===== src/rtl/line8_pulse_decoder.sv =====
`default_nettype none
// ============================================================================
// Module      : line8_pulse_decoder
// Description : Decodes a 4-bit line code into a timed one-hot pulse on one
//               of eight output lines, followed by an optional idle gap.
//               Code 15 is a silent no-op; codes 8..14 raise a one-cycle err.
// Revision    : 1.0 - initial release
// ============================================================================
module line8_pulse_decoder #(
    parameter int unsigned PULSE_LEN = 4,
    parameter int unsigned GAP_LEN   = 1
) (
    input  logic       clk,
    input  logic       rst_n,
    input  logic       in_valid,
    output logic       in_ready,
    input  logic [3:0] code,
    output logic [7:0] e,
    output logic       busy,
    output logic       err
);

    // Reject parameter values the 8-bit down-counter cannot represent.
    generate
        if (PULSE_LEN < 1 || PULSE_LEN > 255) begin : g_bad_pulse_len
            $error("line8_pulse_decoder: PULSE_LEN must be in 1..255");
        end
        if (GAP_LEN > 255) begin : g_bad_gap_len
            $error("line8_pulse_decoder: GAP_LEN must be in 0..255");
        end
    endgenerate

    localparam logic [1:0] S_IDLE  = 2'd0;
    localparam logic [1:0] S_DRIVE = 2'd1;
    localparam logic [1:0] S_GAP   = 2'd2;

    // Counter loads are always length-1 so the terminal count is zero.
    localparam logic [7:0] c_pulse_load = 8'(PULSE_LEN - 1);
    localparam logic [7:0] c_gap_load   = 8'(GAP_LEN - 1);
    localparam logic [3:0] c_code_none  = 4'hF;

    logic [1:0] r_state;
    logic [7:0] r_cnt;
    logic [7:0] r_e;
    logic       r_busy;
    logic       r_err;
    logic       w_accept;

    // Ready is a pure decode of the state, forced low while reset is held.
    assign in_ready = (r_state == S_IDLE) && rst_n;
    assign w_accept = in_valid && (r_state == S_IDLE);

    assign e    = r_e;
    assign busy = r_busy;
    assign err  = r_err;

    // Pulse sequencer: IDLE accepts a code, DRIVE holds the line, GAP idles.
    always_ff @(posedge clk or negedge rst_n) begin
        if (!rst_n) begin
            r_state <= S_IDLE;
            r_cnt   <= 8'd0;
            r_e     <= 8'h00;
            r_busy  <= 1'b0;
            r_err   <= 1'b0;
        end else begin
            r_err <= 1'b0;
            case (r_state)
                S_IDLE: begin
                    if (w_accept) begin
                        if (!code[3]) begin
                            r_e     <= 8'b1 << code[2:0];
                            r_cnt   <= c_pulse_load;
                            r_state <= S_DRIVE;
                            r_busy  <= 1'b1;
                        end else if (code != c_code_none) begin
                            r_err <= 1'b1;
                        end
                    end
                end
                S_DRIVE: begin
                    if (r_cnt != 8'd0) begin
                        r_cnt <= r_cnt - 8'd1;
                    end else begin
                        r_e <= 8'h00;
                        if (GAP_LEN > 0) begin
                            r_cnt   <= c_gap_load;
                            r_state <= S_GAP;
                        end else begin
                            r_state <= S_IDLE;
                            r_busy  <= 1'b0;
                        end
                    end
                end
                S_GAP: begin
                    if (r_cnt != 8'd0) begin
                        r_cnt <= r_cnt - 8'd1;
                    end else begin
                        r_state <= S_IDLE;
                        r_busy  <= 1'b0;
                    end
                end
                default: begin
                    r_state <= S_IDLE;
                    r_cnt   <= 8'd0;
                    r_e     <= 8'h00;
                    r_busy  <= 1'b0;
                end
            endcase
        end
    end

endmodule
`default_nettype wire


===== config.mk =====
export PLATFORM = asap7
export DESIGN_NAME = line8_pulse_decoder
export DESIGN_NICKNAME = d
export VERILOG_FILES = /design/src/rtl/line8_pulse_decoder.sv
export SDC_FILE = /design/constraint.sdc
export NUM_CORES = 1
export LEC_CHECK = 0
export ABC_AREA = 1
export ABC_CLOCK_PERIOD_IN_PS = 310
export BUFFER_PORTS_ARGS = -buffer_cell BUFx2_ASAP7_75t_R
export CAP_MARGIN = 40
export CORE_MARGIN = 1
export CORE_UTILIZATION = 34
export CORNER = TC
export DETAILED_ROUTE_END_ITERATION = 12
export PLACE_DENSITY_LB_ADDON = 0.05
export SLEW_MARGIN = 20
export SYNTH_ARGS = -nofsm -noshare
export SYNTH_HDL_FRONTEND = slang
export SYNTH_SLANG_ARGS = --single-unit

===== constraint.sdc =====
# times in ps, capacitances in fF
create_clock -name clk -period 310 [get_ports clk]
set_clock_uncertainty 20 [all_clocks]
set_input_delay 31 -clock clk [delete_from_list [all_inputs] [get_ports clk]]
set_output_delay 31 -clock clk [all_outputs]
set_load 1 [all_outputs]

* Word level (Yosys, flattened, before mapping)
Cells that the tools add are included.
** Cells by class
- Add/sub/neg operators :: 1
- Equality and inequality tests :: 8
- Shift operators :: 1
- Muxes and demuxes :: 22
- Bitwise operators :: 2
- Reduce and logical (&&, ||, !) cells :: 8
** Operators by type and width (number)
- 2-to-1 mux 8 bit :: 7
- case mux 8 bit (3 select lines) :: 2
- AND reduction 4 bit :: 3
- inequality test 2 bit (second input constant) :: 5
- 2-to-1 mux 2 bit :: 4
- nonzero test 8 bit :: 1
- << shifter 1 x 3 -> 8 bit (first input constant) :: 1
- subtractor 8 x 1 -> 8 bit (second input constant) :: 1
- 2-to-1 mux 1 bit :: 7
- case mux 2 bit (3 select lines) :: 1
- inequality test 4 bit (second input constant) :: 1
- case mux 1 bit (3 select lines) :: 1
- AND reduction 3 bit :: 1
- == test 2 x 1 -> 1 bit (second input constant) :: 1
- == test 2 bit (second input constant) :: 1
- logical AND 1 bit :: 2
- zero test 2 bit :: 1
- NOT 1 bit :: 2
** Word-level totals
- Register bits :: 20
- Bits of input ports :: 7
- Word-level logic and storage cells :: 47

* Depth between registers and ports, before layout
Gate-level depths: netlist of run 1.
- Depth in word-level cells :: 5
- Gate-level depth with buffers :: 7
- Mapped depth without buffers :: 7

* Worst setup path after synthesis of run 1
No wires, ideal clock.
- Kind :: reg2reg
- Start :: reg r_cnt[0]
- End :: reg r_cnt[5]
- Arrival :: 232.2 ps
- Slack :: 30.7 ps
- Cell stages (with the launch flop) :: 7
- Buffers on the path :: 0
- Clock period less this slack :: 279.3 ps
- Path through :: DFFASRHQNx1 > NAND2x2 > NOR2x2 > AND2x4 > OAI21x1 > NAND2x1 > OAI21x1
** Between the ends
- Word-level cells in the longest chain between the ends :: 3
- Elaborated cells on any way between the ends :: 7
** RTL lines
- start: declaration :: RTL line 43 : logic [7:0] r_cnt;
- start signal: assignment :: RTL line 72 : r_cnt <= c_pulse_load;
- start signal: assignment :: RTL line 82 : r_cnt <= r_cnt - 8'd1;
- start signal: assignment :: RTL line 86 : r_cnt <= c_gap_load;
- subtractor 8 x 1 -> 8 bit or nonzero test 8 bit (tied branches)
- 2-to-1 mux 8 bit, or another cell as far along :: RTL line 95 : if (r_cnt != 8'd0) begin
- case mux 8 bit (3 select lines) or AND reduction 3 bit (tied branches)
Parallel ways exist; a longest one is shown, timed or not. The select of a mux whose other input is x is not followed.
A chain may end at the register's enable or synchronous reset.

* Worst setup path in the final report of run 1
- Start :: reg r_cnt[1]
- End :: reg r_e[5] (netlist: e[5])
** Between the ends
- Word-level cells in the longest chain between the ends :: 3
** RTL lines
- nonzero test 8 bit :: RTL line 81 : if (r_cnt != 8'd0) begin
- inequality test 2 bit (no source line)
- AND reduction 4 bit (no source line)
- end signal: assignment :: RTL line 71 : r_e <= 8'b1 << code[2:0];
- end: declaration :: RTL line 44 : logic [7:0] r_e;
Every way passes these cells.

==> results.toml, run 1 <==
[run_status]
status = "completed"

[finish]
fin_nets = 205
drive_above_1_share_pct = 25.5
fill_cells = 287
synthToLayoutAreaGrowth_pct = 24.6
antenna_cells = 0

[logic_synthesis]
syn_inst = 145
synth_fa_ha_area_share_pct = 0
yosysSeqAreaShare_pct = 38.5
synthDistinctLibCells = 27
synth_warnings = 1
synth_compound_area_share_pct = 17.9
syn_area_sq_um = 19.7
synth-simple-area-share_pct = 33.7
synth-xor-area-share_pct = 2.44
yosysMostFrequentCell = "INVx1"
async_flop_share_pct = 100
synth_top_area_share_pct = 38.5
ys.flop_type = "DFFASRHQNx1"
synth_top_area_cell = "DFFASRHQNx1"
syn_area_per_cell_sq_um = 0.136
synth_comb_area_leader = "simple AND/OR/NAND/NOR gates"
ys_seq_elements = 20
yosys-top-cells-area = "DFFASRHQNx1, OAI21x1, NAND2x1, NAND3x1, INVx1"
synthTopCellsByCount = "INVx1, NAND2x1, DFFASRHQNx1"

[cts]
cts.clk_slew.worst_paths_ps = 34
clock_path_buffers = 2
cts_setup_buffers = 0
cts_made_buffers = 3
post_cts_resized = 0
cts_sinks = 20
htreeDepth = 1
tritoncts = "done"
insertion_delay_ps = 46
root_buffer = "BUFx2"

[grt]
grt_pass1_vias = 1296
globalRouteOverflowTotal = 0
grt_pass1_wl_um = 577
grt_start_max_net_pins = 21
track_usage_pct = 5.03

[timing]
hold_viol = 0
worst_slew_pin_slew_ps = 102
tns_ps = 0
fmax_mhz = 3450
timing.final.crit_share_pct = 93.5
min_period_ps = 290
slew_headroom_pct = 68.3
drv_slew = 0
rsz0062_at_grt = "false"
finalSetupViolations = 0
whs_ps = 3.81

[routing]
via_count = 1336
wire_per_inst_um = 1.38
drtPass1Iterations = 3
drt_wl_total_um = 346
drtAntennaViolNets = 0
vias_per_cell = 5.34
drc = 0
drt_first_iter_violations = 12

[min_path]
hp-class = "input port to async pin"

[floorplanning]
die_h_um = 9.61
ios = 18
fp.dieW_um = 9.61
die_area_sq_um = 92.4
core.rowCount = 27
coreArea_sq_um = 55.1
initial_core_util_pct = 35.8

[setup_path]
reg2reg_from = "r_cnt[1]"
crit_slowest_cell = "DFFASRHQNx1"
path_delay_family = "simple AND/OR/NAND/NOR gates"
r2r_cells = 6
path_max_fanout = 8
critPathBufInv = 0
cp.required_ps = 319
r2r_slack_ps = 20
start_kind = "register"
crit_arrival_ps = 299
path_common_cell = "OAI21x1"
max_stage_delay_ps = 83
worstSetupPathType = "register to register"
end_kind = "register"
crit_chain = "NAND2x2 -> NOR2x2 -> AND2x4 -> OAI21x1 -> OAI21x1 -> NAND2x1"
reg2reg_to = "e[5]"

[place]
portBuffers = 17
dpl.hpwl_um = 271
gp_congestion = 0.499

[pwr]
p_total_uw = 452
ir_worst_vdd_mv = 3.56
p_leak_uw = 0.0159
power_density_mw_per_mm2 = 18400

[flow_run]
drv_cap = 0
[metal layers]
| layer | wire [um] | global-route usage (%) |
|---|---|---|
| M7 | 0 | 0 |
| M6 | 0 | 0 |
| M5 | 12 | 1.95 |
| M4 | 27 | 1.51 |
| M3 | 166 | 9.90 |
| M2 | 140 | 11.2 |
[registers in the layout, indices dropped and copies added, names as in the netlist]
signal   cells
e            8
busy         1
r_cnt        8
err          1
r_state      2
[cells by family (layout without fill, tap and decap cells)]
| logic type | count (synthesis) | after routing |
|---|---|---|
| compound gates | 29 | 29 |
| xor+xnor | 3 | 3 |
| buf+inv | 30 | 62 |
| flops | 20 | 20 |
| other cells | 1 | 20 |
| simple gates | 62 | 62 |
[layout by cell type, fill, tap and decap left out, drive strengths merged]
cell type,n
AND3,1
OR3,1
OR2,2
BUF,33
AOI21,5
NAND2,26
NOR3,2
AOI221,1
OAI22,2
AND2,4
NOR2,9
AND4,8
OR4,1
OAI21,18
INV,29
XNOR2,1
DFFASRHQN,20
AO21,2
AOI211,1
TIEHI,20
NAND3,8
XOR2,2
[how the worst max path moves through the flow]
stage	startpoint	end	slack, ps	cells past startpoint
2_1_floorplan	r_cnt[0]	r_cnt[5]	31	6
3_3_place_gp	r_cnt[1]	e[6]	24	6
3_5_place_dp	r_cnt[1]	e[6]	22	6
4_1_cts	r_cnt[1]	e[6]	19	6
5_1_grt	r_cnt[1]	e[6]	7	6
6_report	r_cnt[1]	e[5]	20	6
[worst reg2reg max path, delay by kind of cell, from the launching register on]
kind,cells,stage delay (ps)
AND/OR/NAND/NOR,4,104
AO/OA/AOI/OAI,2,66
flip-flops,1,83
[area by class of cell]
cell class | instances | area, sq um | share of cell area (%)
clock buffers | 3 | 0.219 | 0.891
inverters | 29 | 1.37 | 5.58
multi-input cells | 94 | 10.6 | 43.3
flip-flops and latches | 20 | 7.58 | 30.9
well taps | 54 | 1.57 | 6.41
tie cells | 20 | 0.875 | 3.56
repair buffers | 30 | 2.29 | 9.32
[per-stage QoR]
stage / setup slack [ps] / instance area [sq um] / utilization [%] / instances
after floorplan: 30.7 / 20.5 / - / 164
after global placement: 24.4 / 23.9 / 43.4 / 241
after detailed placement: 22.4 / 23.9 / 43.4 / 241
after CTS: 18.6 / 24.6 / 44.6 / 250
after global routing: 7.44 / 24.6 / 44.6 / 250
final: 20.1 / 24.6 / 44.6 / 250
[report_power, final]
group / switching (uW) / internal [uW]
clock network: 23.1 / 10.2
registers: 22.2 / 97.5
logic: 190 / 109
total: 235 / 217
[repair_timing]
action,4_1_cts,5_1_grt
setup endpoints to repair,0,0
hold buffers,6,0
hold endpoints to repair,21,0
No activity file was read; power rests on OpenSTA's default activity.
==> inputs of run 2 (changes only) <==
Settings changed: BUFFER_PORTS_ARGS -buffer_cell BUFx2_ASAP7_75t_R to unset, CTS_BUF_LIST set to BUFx2_ASAP7_75t_R BUFx4_ASAP7_75t_R BUFx8_ASAP7_75t_R, DONT_BUFFER_PORTS set to 1.
==> run 2 against run 1 <==
  * First-iteration DRC count is 8.3% higher
  * Clock-buffer cell count is 1 higher
  * Maximum frequency down 0.24%
  * Final area fell by 2.6%
==> results.toml, run 2 (synthesized netlist as in run 1, its figures left out) <==
[routing]
wire_per_inst_um = 1.48
drc = 0
vias_per_cell = 5.45
drt_wl_total_um = 355
via_count = 1309
drtAntennaViolNets = 0
drt_first_iter_violations = 13
drtPass1Iterations = 2

[grt]
track_usage_pct = 5.16
globalRouteOverflowTotal = 0
grt_pass1_wl_um = 583
grt_pass1_vias = 1230
grt_start_max_net_pins = 21

[finish]
fin_nets = 194
final_common_cell = "INVx1"
fill_cells = 303
synthToLayoutAreaGrowth_pct = 21.3
drive_above_1_share_pct = 21.5
antenna_cells = 0
fin_util_pct = 43.4
layout_common_cells = "INVx1, NAND2x1, DFFASRHQNx1, TIEHIx1, OAI21x1"

[timing]
slew_headroom_pct = 69.1
timing.final.crit_share_pct = 93.7
fmax_mhz = 3440
worst_slew_pin_slew_ps = 98.7
tns_ps = 0
fin_ws_ps = 19.4
finalSetupViolations = 0
hold_viol = 0
min_period_ps = 291
drv_slew = 0
rsz0062_at_grt = "false"

[cts]
htreeDepth = 1
post_cts_resized = 0
cts.clk_slew.worst_paths_ps = 36
clock_path_buffers = 2
cts_sinks = 20
tritoncts = "done"
root_buffer = "BUFx2"
cts_made_buffers = 3
insertion_delay_ps = 48
cts_setup_buffers = 0

[flow_run]
drv_cap = 0

[setup_path]
start_kind = "register"
cp.required_ps = 320
path_common_cell = "OAI21x1"
path_max_fanout = 8
end_kind = "register"
path_delay_family = "simple AND/OR/NAND/NOR gates"
crit_slowest_cell = "DFFASRHQNx1"
r2r_slack_ps = 19
critPathBufInv = 0
crit_chain = "NAND2x2 -> NOR2x2 -> AND2x4 -> OAI21x1 -> OAI21x1 -> NAND2x1"
crit_arrival_ps = 301
worstSetupPathType = "register to register"
max_stage_delay_ps = 83

[floorplanning]
die_area_sq_um = 92.4
coreArea_sq_um = 55.1
ios = 18
initial_core_util_pct = 35.8
fp.dieW_um = 9.61
die_h_um = 9.61
core.rowCount = 27

[run_status]
status = "completed"

[min_path]
hp-class = "input port to async pin"

[pwr]
ir_worst_vdd_mv = 3.20
power_density_mw_per_mm2 = 18700
p_leak_uw = 0.0150

[place]
portBuffers = 0
place_worst_setup_slack_ps = 19.1
dpl.hpwl_um = 275
gp_congestion = 0.512
-- run 2: path summary, 6_finish.rpt --
check	cells past startpoint	end	startpoint
min in group clk	4	e[5]	code[0]
hold / removal	3	e[4]	rst_n
setup reg to reg	6	e[3]	r_cnt[1]
setup / recovery	6	e[3]	r_cnt[1]
max in group asynchronous	3	r_cnt[3]	rst_n
hold reg to reg	1	busy	busy
-- run 2: timing repair --
action	in CTS	in global routing
hold buffers	13	0
setup endpoints to repair	0	0
hold endpoints to repair	33	0
-- run 2: through the flow --
stage               cell area, sq um  hold WS, ps  std cells  power (uW)
floorplan                       20.5        -10.2        164         364
global placement                22.6        -9.79        223         400
detailed placement              22.6        -9.75        223         402
CTS                             23.9         1.05        240         453
global route                    23.9         2.30        240         468
finish                          23.9         2.06        240         447
-- run 2: worst min-delay path, delay by kind of cell --
kind	cells	cell delay (ps)
buf+inv	3	78
-- run 2: power by group --
group	leakage (uW)	internal, uW	switching (uW)
clock	0.000443	20.8	24.6
sequential	0.00304	97.4	22.1
combinational	0.0116	95.0	187
-- run 2: layout make-up --
type	count	area, sq um	share of cell area (%)
inverters	29	1.37	5.73
tie cells	20	0.875	3.66
repair buffers	19	1.47	6.16
flip-flops and latches	20	7.58	31.7
well taps	54	1.57	6.59
multi-input cells	94	10.6	44.5
clock buffers	4	0.394	1.65
-- run 2: per-layer routing --
metal | routed length, um | track usage, % | part of all wire [%]
M7 | 0 | 0 | 0
M6 | 0 | 0 | 0
M5 | 15 | 2.10 | 4.2
M4 | 20 | 1.69 | 5.6
M3 | 171 | 10.1 | 48
M2 | 147 | 11.3 | 41
